File: src/rtl/leitor_registrador.sv
// Row-by-row scanner for the register bank: reads each row through a synchronous
// read port, streams it MSB-first over valid/ready and records all-ones rows.
// Optional PARITY_EN macro appends an even-parity bit after each row's data bits.
module leitor_registrador #(
   parameter int WIDTH = 8,
   parameter int ROWS  = 8
) (
   input  logic                      clk,
   input  logic                      rst_n,
   input  logic                      start,
   output logic                      rd_en,
   output logic [$clog2(ROWS)-1:0]   rd_addr,
   input  logic [WIDTH-1:0]          rd_data,
   output logic                      sdata,
   output logic                      svalid,
   input  logic                      sready,
   output logic                      sof,
   output logic                      busy,
   output logic                      done,
   output logic [ROWS-1:0]           full_mask
);

   localparam int AW = $clog2(ROWS);
`ifdef PARITY_EN
   localparam int BITS = WIDTH + 1;
`else
   localparam int BITS = WIDTH;
`endif
   localparam int CW = $clog2(BITS);
   localparam logic [CW-1:0] LAST_BIT = CW'(BITS - 1);
   localparam logic [AW-1:0] LAST_ROW = AW'(ROWS - 1);

   typedef enum logic [2:0] {
      IDLE,
      ADDR,
      CAPT,
      SHIFT,
      FINISH
   } state_t;

   state_t           state;
   state_t           next;
   logic [AW-1:0]    row;
   logic [CW-1:0]    cnt;
   logic [WIDTH-1:0] shreg;
`ifdef PARITY_EN
   logic             par;
`endif

   always_ff @(posedge clk or negedge rst_n) begin
      if (!rst_n) begin
         state     <= IDLE;
         row       <= '0;
         cnt       <= '0;
         shreg     <= '0;
         full_mask <= '0;
`ifdef PARITY_EN
         par       <= 1'b0;
`endif
      end else begin
         state <= next;
         case (state)
            IDLE: begin
               if (start) begin
                  full_mask <= '0;
                  row       <= '0;
               end
            end
            CAPT: begin
               shreg          <= rd_data;
               full_mask[row] <= &rd_data;
               cnt            <= '0;
`ifdef PARITY_EN
               par            <= ^rd_data;
`endif
            end
            SHIFT: begin
               // Row advances together with the last accepted bit so ADDR sees the new row.
               if (sready) begin
                  shreg <= {shreg[WIDTH-2:0], 1'b0};
                  cnt   <= cnt + CW'(1);
                  if (cnt == LAST_BIT && row != LAST_ROW) begin
                     row <= row + AW'(1);
                  end
               end
            end
            default: ;
         endcase
      end
   end

   always_comb begin
      next    = state;
      rd_en   = 1'b0;
      rd_addr = '0;
      sdata   = 1'b0;
      svalid  = 1'b0;
      sof     = 1'b0;
      done    = 1'b0;
      busy    = 1'b1;
      case (state)
         IDLE: begin
            busy = 1'b0;
            if (start) begin
               next = ADDR;
            end
         end
         ADDR: begin
            rd_en   = 1'b1;
            rd_addr = row;
            next    = CAPT;
         end
         CAPT: begin
            next = SHIFT;
         end
         SHIFT: begin
            svalid = 1'b1;
            sof    = (cnt == '0);
`ifdef PARITY_EN
            sdata  = (cnt == CW'(WIDTH)) ? par : shreg[WIDTH-1];
`else
            sdata  = shreg[WIDTH-1];
`endif
            if (sready && cnt == LAST_BIT) begin
               next = (row == LAST_ROW) ? FINISH : ADDR;
            end
         end
         FINISH: begin
            done = 1'b1;
            next = IDLE;
         end
         default: begin
            next = IDLE;
         end
      endcase
   end

endmodule

File: config.mk
export PLATFORM = asap7
export DESIGN_NAME = leitor_registrador
export DESIGN_NICKNAME = d
export VERILOG_FILES = /design/src/rtl/leitor_registrador.sv
export SDC_FILE = /design/constraint.sdc
export NUM_CORES = 1
export LEC_CHECK = 0
export BUFFER_PORTS_ARGS = -buffer_cell BUFx2_ASAP7_75t_R
export CAP_MARGIN = 20
export CELL_PAD_IN_SITES_DETAIL_PLACEMENT = 0
export CELL_PAD_IN_SITES_GLOBAL_PLACEMENT = 1
export CORE_ASPECT_RATIO = 0.8
export CORE_UTILIZATION = 48
export CORNER = TC
export CTS_CLUSTER_DIAMETER = 10
export CTS_CLUSTER_SIZE = 14
export DETAILED_ROUTE_END_ITERATION = 6
export PLACE_DENSITY_LB_ADDON = 0.1
export SLEW_MARGIN = 20
export SYNTH_ARGS = -nofsm -noshare
export SYNTH_HDL_FRONTEND = slang
export SYNTH_SLANG_ARGS = --single-unit
File: constraint.sdc
# times in ps, capacitances in fF
create_clock -name clk -period 490 [get_ports clk]
set_clock_uncertainty 10 [all_clocks]
set_input_delay 49 -clock clk [delete_from_list [all_inputs] [get_ports clk]]
set_output_delay 49 -clock clk [all_outputs]
set_load 2 [all_outputs]
==> results of run 1 <==
==> flip-flops by register name, indices dropped and copies added (netlist names) <==
signal     count
shreg          8
row            3
cnt            3
full_mask      8
state          3
==> area by class of cell <==
type,instances,area [sq um],area share [%]
inverters,23,1.08,4.11
flip-flops and latches,25,9.48,36.1
multi-input cells,102,10.8,41.1
repair buffers,29,2.11,8.06
tie cells,25,1.09,4.17
clock buffers,4,0.423,1.61
well taps,44,1.28,4.89
==> logic make-up (layout without fill, tap and decap cells) <==
group,Yosys count,count (layout)
simple gates,52,52
compound gates,50,50
buf+inv,31,56
flops,25,25
other cells,1,25
==> path summary, 6_finish.rpt <==
kind	startpoint	to	depth (start not counted)
hold reg to reg	shreg[3]$_DFFE_PN0P_	shreg[3]$_DFFE_PN0P_	1
setup / recovery	state[2]$_DFFE_PN0P_	sof	5
max in group asynchronous	rst_n	shreg[2]$_DFFE_PN0P_	2
setup reg to reg	state[2]$_DFFE_PN0P_	row[1]$_DFFE_PN0P_	5
min in group clk	rd_data[0]	shreg[0]$_DFFE_PN0P_	3
hold / removal	rst_n	full_mask[3]$_DFFE_PN0P_	2
==> where the power goes <==
group          leakage (nW)  internal [mW]  switching [mW]
Clock                 0.512         0.0149          0.0181
Sequential             4.30         0.0906          0.0304
Combinational          13.9         0.0917           0.106
==> layout by cell type (no fill, tap or decap), types with 2 or more instances in the layout <==
cell type / n
AOI21x1_ASAP7_75t_R: 9
OAI21x1_ASAP7_75t_R: 7
AND2x2_ASAP7_75t_R: 7
NOR2x1_ASAP7_75t_R: 7
NAND2x1_ASAP7_75t_R: 10
TIEHIx1_ASAP7_75t_R: 25
AO21x1_ASAP7_75t_R: 9
OR3x1_ASAP7_75t_R: 3
NOR3x1_ASAP7_75t_R: 2
BUFx2_ASAP7_75t_R: 32
OA211x2_ASAP7_75t_R: 7
AND4x1_ASAP7_75t_R: 4
DFFASRHQNx1_ASAP7_75t_R: 25
INVx2_ASAP7_75t_R: 2
OA21x2_ASAP7_75t_R: 10
AND3x1_ASAP7_75t_R: 4
OR2x2_ASAP7_75t_R: 3
AO21x2_ASAP7_75t_R: 2
INVx1_ASAP7_75t_R: 20
OR4x1_ASAP7_75t_R: 7
==> routing by layer <==
layer  GRT usage (%)  wire, um  vias to the layer above
M4              2.59        33                       21
M3              13.0       193                       79
M1                 -         -                      620
M2              15.6       150                      864
M6                 0         0                        0
M5              1.81        14                        0
M7                 0         0                        -
==> per-stage QoR <==
step	power, mW	hold WS, ps	instance area, sq um
after floorplan	0.297	17.8	23.3
after global placement	0.319	46.8	25.7
after detailed placement	0.321	47.7	25.7
after CTS	0.353	14.6	26.2
after global routing	0.367	12.6	26.2
final	0.352	11.3	26.2
==> worst max-delay path: stages, from the launching register on <==
cell and delay, ps:
DFFASRHQNx1_ASAP7_75t_R 96, INVx2_ASAP7_75t_R 21, OR3x2_ASAP7_75t_R 71, INVx4_ASAP7_75t_R 29, AND4x1_ASAP7_75t_R 34, BUFx2_ASAP7_75t_R 22
==> repair_timing <==
action,4_1_cts,5_1_grt
endpoints found under the hold margin,15,0
hold buffers,1,0
setup buffers,0,0
==> metrics, run 1 <==
run status completed; area growth from synthesis to final layout 17.9%; synth cell count leaders DFFASRHQNx1_ASAP7_75t_R, INVx1_ASAP7_75t_R, NAND2x1_ASAP7_75t_R, OA21x2_ASAP7_75t_R; Req. time, crit path 431 ps; complex-gate fraction of the synthesized area 25.0%; number of distinct standard cells referenced by the synthesized netlist 34; clk root buf BUFx2_ASAP7_75t_R; number of gates resized after CTS 0; pwr/cell area 13,400 nW/um^2; final wirelength 392 um; number of antenna-violating nets in the routed design 0; DR iter-0 viols 37; Final HPWL DP about 300 um; Post-Place Worst Slack 166 ps; gpl congestion 0.532; most used flip-flop cell after synthesis DFFASRHQNx1_ASAP7_75t_R; filler cell count around 280; worst min path class primary input to asynchronous set/reset pin; CTS Buffer Depth 2; final layout net count approximately 220; final global-route overflow total 0; xor and xnor fraction of the mapped netlist area 0%; TritonCTS Sinks 25; largest cells by area after synthesis DFFASRHQNx1_ASAP7_75t_R, AOI21x1_ASAP7_75t_R, OA21x2_ASAP7_75t_R; clock transition at the registers of the reported paths approximately 43 ps; proportion of synthesized chip area in sequential cells a little over two fifths; cell total after placement 247; final total negative setup slack 0 ps; vias in the first global route about 1,500; maximum number of pins on one net before global-route repair 26; Setup crit start kind register; RSZ-0062 raised after global routing no; # H-tree levels 1; final clock period utilization by the worst path around four fifths; die outline width 9.61 um; maximum vdd ir drop 4.10 mV; die outline area 77.8 sq um; total of flip-flops plus latches after synthesis 25; clock buffers created by TritonCTS 3; via count of the routed design 1,584; number of cells produced by synthesis 159; fraction of synthesis flops using an asynchronous set or reset pin 100%; number of buffer cells added on primary ports 28; number of setup violations in the final report 0; DRC viols 0; leakage power of the design 18.7 nW; setup slack of the critical path after layout around 100 ps; area of the core 44.9 sq um; biggest fanout along the worst timing path 21; clock latency of the later-clocked register in the worst-skew pair 50 ps; TritonCTS clock tree done; worst setup slack for register-to-register paths 174 ps; arithmetic-cell share of the synthesized area counting full adders, half adders and majority gates 0%; mean instance size in the synthesized netlist ~0.14 sq um; Setup crit end kind output port; height of the die between 8 and 9 um; via count normalized by instance count 6.29; largest family of logic cells by synthesized area compound AO/OA/AOI/OAI gates; Inserted Diodes 0; shortest clock period the worst path allows after layout approximately 400 ps; Netlist Area Pre-Place 22.3 sq um; Max Clock Freq 2570 MHz; global-route usage over all layers approximately 6.7%; number of failing hold endpoints at the final stage 0; drt pass-1 iters 4; max-slew violation total from the final report 0; type of the worst setup path register to output port; count of warnings emitted by yosys 1; data arrival time of the critical path 330 ps; top-count cell post-synth DFFASRHQNx1_ASAP7_75t_R; area share of the leading cell type in the synthesized netlist 42.6%; count of standard-cell rows 22; Routed WL per cell 1.56 um; transition time at the pin with the least slew margin 109 ps; global-route wire length before repair 683 um; filler-free cell count of the finished design about 250; boundary pin count 29; cell type with the highest aggregate area in the netlist DFFASRHQNx1_ASAP7_75t_R; relative slew slack around two thirds; fraction of layout cells with a size suffix above 1 34.6%; end-of-flow core utilization 58.4%; post-synthesis simple-gate area fraction 23.4%; number of max-capacitance violations reported 0; Starting Density about half
No activity file was read; power rests on OpenSTA's default activity.
==> run 2, diff against run 1 <==
Settings changed: CORE_UTILIZATION 48 to 45.
Clock period 490 ps to 405 ps, I/O delays scaled along.
==> run 2 against run 1 <==
Utilization is 4.4 points lower. Design area is 0.11% higher. Combinational power is 25% higher. Largest cell class unchanged. Count of clock-buffer cells in the layout is 1 lower. Sequential share of layout area hardly changed. Critical path depth stayed put.
==> metrics, run 2 (synthesized netlist as in run 1, its figures left out) <==
boundary pin count 29 (unchanged); Req. time, crit path 355 ps (-77 ps); number of max-capacitance violations reported 0 (unchanged); clock transition at the registers of the reported paths 46 ps (+3 ps); leakage power of the design 18.6 nW (-0.16%); Max Clock Freq approximately 2600 MHz; global-route usage over all layers 6.52% (-0.20 points); overall power 0.421 mW (+20%); Setup crit end kind output port; number of gates resized after CTS 0 (unchanged); shortest clock period the worst path allows after layout 383 ps; clk root buf BUFx2_ASAP7_75t_R; vias in the first global route 1,493 (-0.33%); run status completed; relative slew slack 65.9% (about the same); number of failing hold endpoints at the final stage 0 (unchanged); # H-tree levels 1 (unchanged); type of the worst setup path register to output port; height of the die 8.29 um (+2.5%); clock latency of the later-clocked register in the worst-skew pair 51 ps (about the same); area growth from synthesis to final layout 18.0%; Inserted Diodes 0 (unchanged); maximum vdd ir drop 5.07 mV (+24%); final wirelength 413 um (+5.4%); largest registers ranked by flip-flop count full_mask (8), shreg (8); number of antenna-violating nets in the routed design 0 (unchanged); final instance area 26.3 sq um (+0.11%); area of the core 48.6 sq um (+8.3%); number of setup violations in the final report 0 (unchanged); maximum cell stage delay along the critical path 97 ps (about the same); Setup crit start kind register; DR iter-0 viols 30 (-19%); RSZ-0062 raised after global routing no; commonest cells after routing, fill and taps aside BUFx2_ASAP7_75t_R, DFFASRHQNx1_ASAP7_75t_R, TIEHIx1_ASAP7_75t_R, INVx1_ASAP7_75t_R; worst min path class primary input to asynchronous set/reset pin; TritonCTS clock tree done; clock buffers created by TritonCTS 3 (unchanged); biggest fanout along the worst timing path 21 (unchanged); die outline area 81.8 sq um (+5.1%); gpl congestion 0.530 (-0.38%); final global-route overflow total 0 (unchanged); final total negative setup slack 0 ps (unchanged); global-route wire length before repair 695 um (+1.8%); transition time at the pin with the least slew margin 109 ps (+0.150 ps); critical path's slowest cell DFFASRHQNx1_ASAP7_75t_R; number of buffer cells added on primary ports 28 (unchanged); final layout net count 222 (+0.45%); TritonCTS Sinks 25 (unchanged); count of standard-cell rows 23 (+4.5%); via count of the routed design 1,629 (+2.8%); via count normalized by instance count 6.39 (+1.6%); Routed WL per cell 1.62 um (+4.1%); fraction of layout cells with a size suffix above 1 34.9% (+0.31 points); most common cell after layout, fill and taps aside BUFx2_ASAP7_75t_R; max-slew violation total from the final report 0 (unchanged); drt pass-1 iters 3 (-1); DP Area 25.9 sq um (+0.57%); maximum number of pins on one net before global-route repair 26 (unchanged); pwr/cell area 16,000 nW/um^2 (+20%); chain of cells forming the critical path INVx2 > OR3x2 > INVx4 > AND4x1 > BUFx2; Final HPWL DP 320 um (+5.8%); DRC viols 0 (unchanged); die outline width 9.86 um (+2.6%); Starting Density 45.8% (-3.8 points); CTS Buffer Depth 2 (unchanged); final clock period utilization by the worst path a little over nine tenths; data arrival time of the critical path 333 ps (+3 ps)
## run 2: cell types whose count changed in the layout (fill, tap and decap cells not counted), sizes merged
cell / delta
INV: +1
## run 2: area by class of cell
class,count,area (sq um)
Fill cell,296,22.4
Multi-Input combinational cell,102,10.8
Sequential cell,25,9.48
Timing Repair Buffer,30,2.20
Tap cell,46,1.34
Tie cell,25,1.09
Inverter,23,1.08
Clock buffer,3,0.219
Clock inverter,1,0.0875
## run 2: path summary, 6_finish.rpt
kind	from	to	slack, ps	depth (start not counted)
min in group clk	rd_data[0]	shreg[0]$_DFFE_PN0P_	10	3
min	rst_n	full_mask[0]$_DFFE_PN0P_	2	2
max reg2reg	state[2]$_DFFE_PN0P_	row[1]$_DFFE_PN0P_	89	5
max in group asynchronous	rst_n	cnt[0]$_DFFE_PN0P_	355	2
min reg2reg	shreg[1]$_DFFE_PN0P_	shreg[1]$_DFFE_PN0P_	44	1
max	state[2]$_DFFE_PN0P_	sof	22	5
## run 2: layer usage
| metal | wire length, um | vias up | global-route usage, % |
|---|---|---|---|
| M1 | - | 622 | - |
| M2 | 168 | 909 | 14.7 |
| M3 | 199 | 78 | 13.1 |
| M4 | 27 | 20 | 2.12 |
| M5 | 19 | 0 | 1.91 |
| M6 | 0 | 0 | 0 |
| M7 | 0 | - | 0 |
## run 2: timing repair
action,in CTS,in global routing
hold buffers,1,0
setup buffers,0,0
endpoints found under the hold margin,25,0
## run 2: critical path: cells and delay by family, from the launching register on
family | cells | cell delay, ps
simple gates | 2 | 106
flops | 1 | 97
buf+inv | 3 | 73
## run 2: report_power, final
part / leakage (nW) / total, mW / switching (mW) / internal (mW)
Sequential: 4.30 / 0.142 / 0.0322 / 0.109
Combinational: 14.0 / 0.247 / 0.134 / 0.113
Clock: 0.307 / 0.0328 / 0.0238 / 0.00898
Total: 18.6 / 0.421 / 0.190 / 0.231
## run 2: per-stage QoR
step / setup slack (ps) / instances / hold WS [ps] / utilization [%]
2_1_floorplan: 146 / 183 / 9.34 / -
3_3_place_gp: 93.3 / 250 / 46.8 / 53.3
3_5_place_dp: 89.3 / 250 / 47.5 / 53.3
4_1_cts: 22.3 / 255 / 3.74 / 54.0
5_1_grt: 10.4 / 255 / 2.54 / 54.0
6_report: 21.6 / 255 / 1.86 / 54.0
==> run 3, diff against run 2 <==
Settings changed: BUFFER_PORTS_ARGS -buffer_cell BUFx2_ASAP7_75t_R to -buffer_cell BUFx4_ASAP7_75t_R.
==> run 3 against run 2 <==
Die area stayed put. Wire length is 0.48% higher. Non-clock buffer count grew 1. Utilization rose by 2.1 points. Hold slack better by 16 ps. Clock power rose by 24%. Count of clock-buffer cells in the layout rose by 1. Flip-flop and latch count did not move. Sequential power hardly changed. First-iteration DRC count grew 33%. Cell count increased by 0.39%. Combinational power grew 5%. Critical endpoint unchanged. Highest routed layer unchanged.
==> metrics, run 3 (synthesized netlist as in run 1, its figures left out) <==
run status completed; max-slew violation total from the final report 0 (unchanged); die outline width 9.86 um (unchanged); via count normalized by instance count 6.34 (-0.82%); area used by sequential logic in the layout 9.48 sq um (unchanged); critical path's slowest cell DFFASRHQNx1_ASAP7_75t_R; chain of cells forming the critical path INVx2 > OR3x2 > INVx4 > AND4x1 > BUFx4; count of standard-cell rows 23 (unchanged); Max Clock Freq 2600 MHz (-0.24%); Starting Density 45.8% (unchanged); final global-route overflow total 0 (unchanged); number of failing hold endpoints at the final stage 0 (unchanged); leakage power of the design 20.8 nW (+12%); Post-Place Worst Slack 85.3 ps (-4.02 ps); most common cell after layout, fill and taps aside BUFx4_ASAP7_75t_R; Setup crit end kind output port; number of buffer cells added on primary ports 28 (unchanged); # H-tree levels 1 (unchanged); final wirelength 415 um (+0.48%); relative slew slack 64.9% (-1.1 points); data arrival time of the critical path 334 ps (about the same); Req. time, crit path 355 ps (about the same); worst min path class primary input to register; TritonCTS clock tree done; number of setup violations in the final report 0 (unchanged); number of buffers and inverters on the critical path 3 (unchanged); shortest clock period the worst path allows after layout 384 ps (+0.920 ps); DR iter-0 viols 40 (+33%); Routed WL per cell 1.62 um (about the same); Final HPWL DP 317 um (-0.69%); biggest fanout along the worst timing path 21 (unchanged); final total negative setup slack 0 ps (unchanged); clock latency of the later-clocked register in the worst-skew pair 50 ps (about the same); largest registers ranked by flip-flop count full_mask (8), shreg (8); gate family responsible for the most delay along the worst path simple AND/OR/NAND/NOR gates; Multi-input gate area 10.8 sq um (unchanged); DP Area 26.7 sq um (+3.2%); pwr/cell area 16,200 nW/um^2 (+0.80%); fraction of layout cells with a size suffix above 1 35.2% (+0.31 points); maximum vdd ir drop 5.44 mV (+7.2%); clk root buf BUFx2_ASAP7_75t_R; global-route usage over all layers 6.52% (about the same); TritonCTS Sinks 25 (unchanged); type of the worst setup path register to output port; global-route wire length before repair 694 um (-0.14%); Setup crit start kind register; boundary pin count 29 (unchanged); number of max-capacitance violations reported 0 (unchanged); DRC viols 0 (unchanged); area growth from synthesis to final layout 22.5%; via count of the routed design 1,622 (-0.43%); area of the core 48.6 sq um (unchanged); filler cell count 275 (-7.1%); number of antenna-violating nets in the routed design 0 (unchanged); final layout net count 223 (+0.45%); height of the die 8.29 um (unchanged); gpl congestion 0.527 (-0.49%); transition time at the pin with the least slew margin 112 ps (+3.42 ps); setup slack of the critical path after layout 20.7 ps (-0.920 ps); overall power 0.441 mW (+4.7%); maximum cell stage delay along the critical path 97 ps (about the same); Inserted Diodes 0 (unchanged); commonest cells after routing, fill and taps aside BUFx4_ASAP7_75t_R, DFFASRHQNx1_ASAP7_75t_R, TIEHIx1_ASAP7_75t_R, INVx1_ASAP7_75t_R; CTS Buffer Depth 2 (unchanged); clock buffers created by TritonCTS 3 (unchanged); maximum number of pins on one net before global-route repair 26 (unchanged); vias in the first global route 1,467 (-1.7%); drt pass-1 iters 2 (-1); final clock period utilization by the worst path 94.9% (+0.23 points); clock transition at the registers of the reported paths 43 ps (-3 ps); final instance area 27.3 sq um (+3.8%); die outline area 81.8 sq um (unchanged); RSZ-0062 raised after global routing no
[run 3: cell types whose count changed in the layout (fill, tap and decap cells not counted), sizes merged]
cell	before	now
BUF	33	35
INV	24	23
[run 3: timing repair]
item                                    CTS  global route
gates resized for setup                   0             0
endpoints found under the setup margin    0             0
endpoints found under the hold margin    25             0
hold buffers                              2             0
setup buffers                             0             0
[run 3: area by class of cell]
| cell class | instances | share of cell area (%) |
|---|---|---|
| inverter | 23 | 3.96 |
| timing repair buffer | 31 | 11.3 |
| clock buffer | 4 | 1.55 |
| tie | 25 | 4.01 |
| multi-input combinational | 102 | 39.5 |
| sequential | 25 | 34.7 |
| tap | 46 | 4.92 |
[run 3: power by group]
part | total [mW] | switching, mW | internal [mW] | leakage (nW)
logic | 0.259 | 0.134 | 0.125 | 16.0
clock network | 0.0408 | 0.0227 | 0.0180 | 0.512
registers | 0.142 | 0.0320 | 0.110 | 4.30
total | 0.441 | 0.188 | 0.252 | 20.8
[run 3: worst register-to-register path, stage by stage, from the launching register on]
cell and delay [ps]:
DFFASRHQNx1_ASAP7_75t_R 97, INVx2_ASAP7_75t_R 21, OR3x2_ASAP7_75t_R 72, INVx4_ASAP7_75t_R 33, AND5x1_ASAP7_75t_R 44, AO221x2_ASAP7_75t_R 23
[run 3: worst paths after layout]
check / startpoint / end / slack (ps) / cells past startpoint
max reg2reg: state[2]$_DFFE_PN0P_ / row[1]$_DFFE_PN0P_ / 95 / 5
min: sready / cnt[0]$_DFFE_PN0P_ / 17 / 3
max: state[2]$_DFFE_PN0P_ / sof / 21 / 5
min reg2reg: shreg[1]$_DFFE_PN0P_ / shreg[1]$_DFFE_PN0P_ / 44 / 1
max in group asynchronous: rst_n / cnt[1]$_DFFE_PN0P_ / 330 / 3
min in group asynchronous: rst_n / full_mask[0]$_DFFE_PN0P_ / 24 / 3
[run 3: per-layer routing]
layer / wire length, um / vias to the layer above / global-route usage [%] / part of all wire (%)
M1: - / 624 / - / -
M2: 168 / 902 / 14.9 / 40
M3: 205 / 76 / 13.1 / 49
M4: 25 / 20 / 2.32 / 6.0
M5: 15 / 0 / 1.38 / 3.6
M6: 0 / 0 / 0 / 0
M7: 0 / - / 0 / 0
[run 3: stage by stage]
| stage | hold slack [ps] | instances | util [%] |
|---|---|---|---|
| floorplan | 9.34 | 183 | - |
| global placement | 44.4 | 250 | 54.9 |
| detailed placement | 44.7 | 250 | 54.9 |
| CTS | 15.5 | 256 | 56.1 |
| global route | 15.9 | 256 | 56.1 |
| finish | 17.5 | 256 | 56.1 |
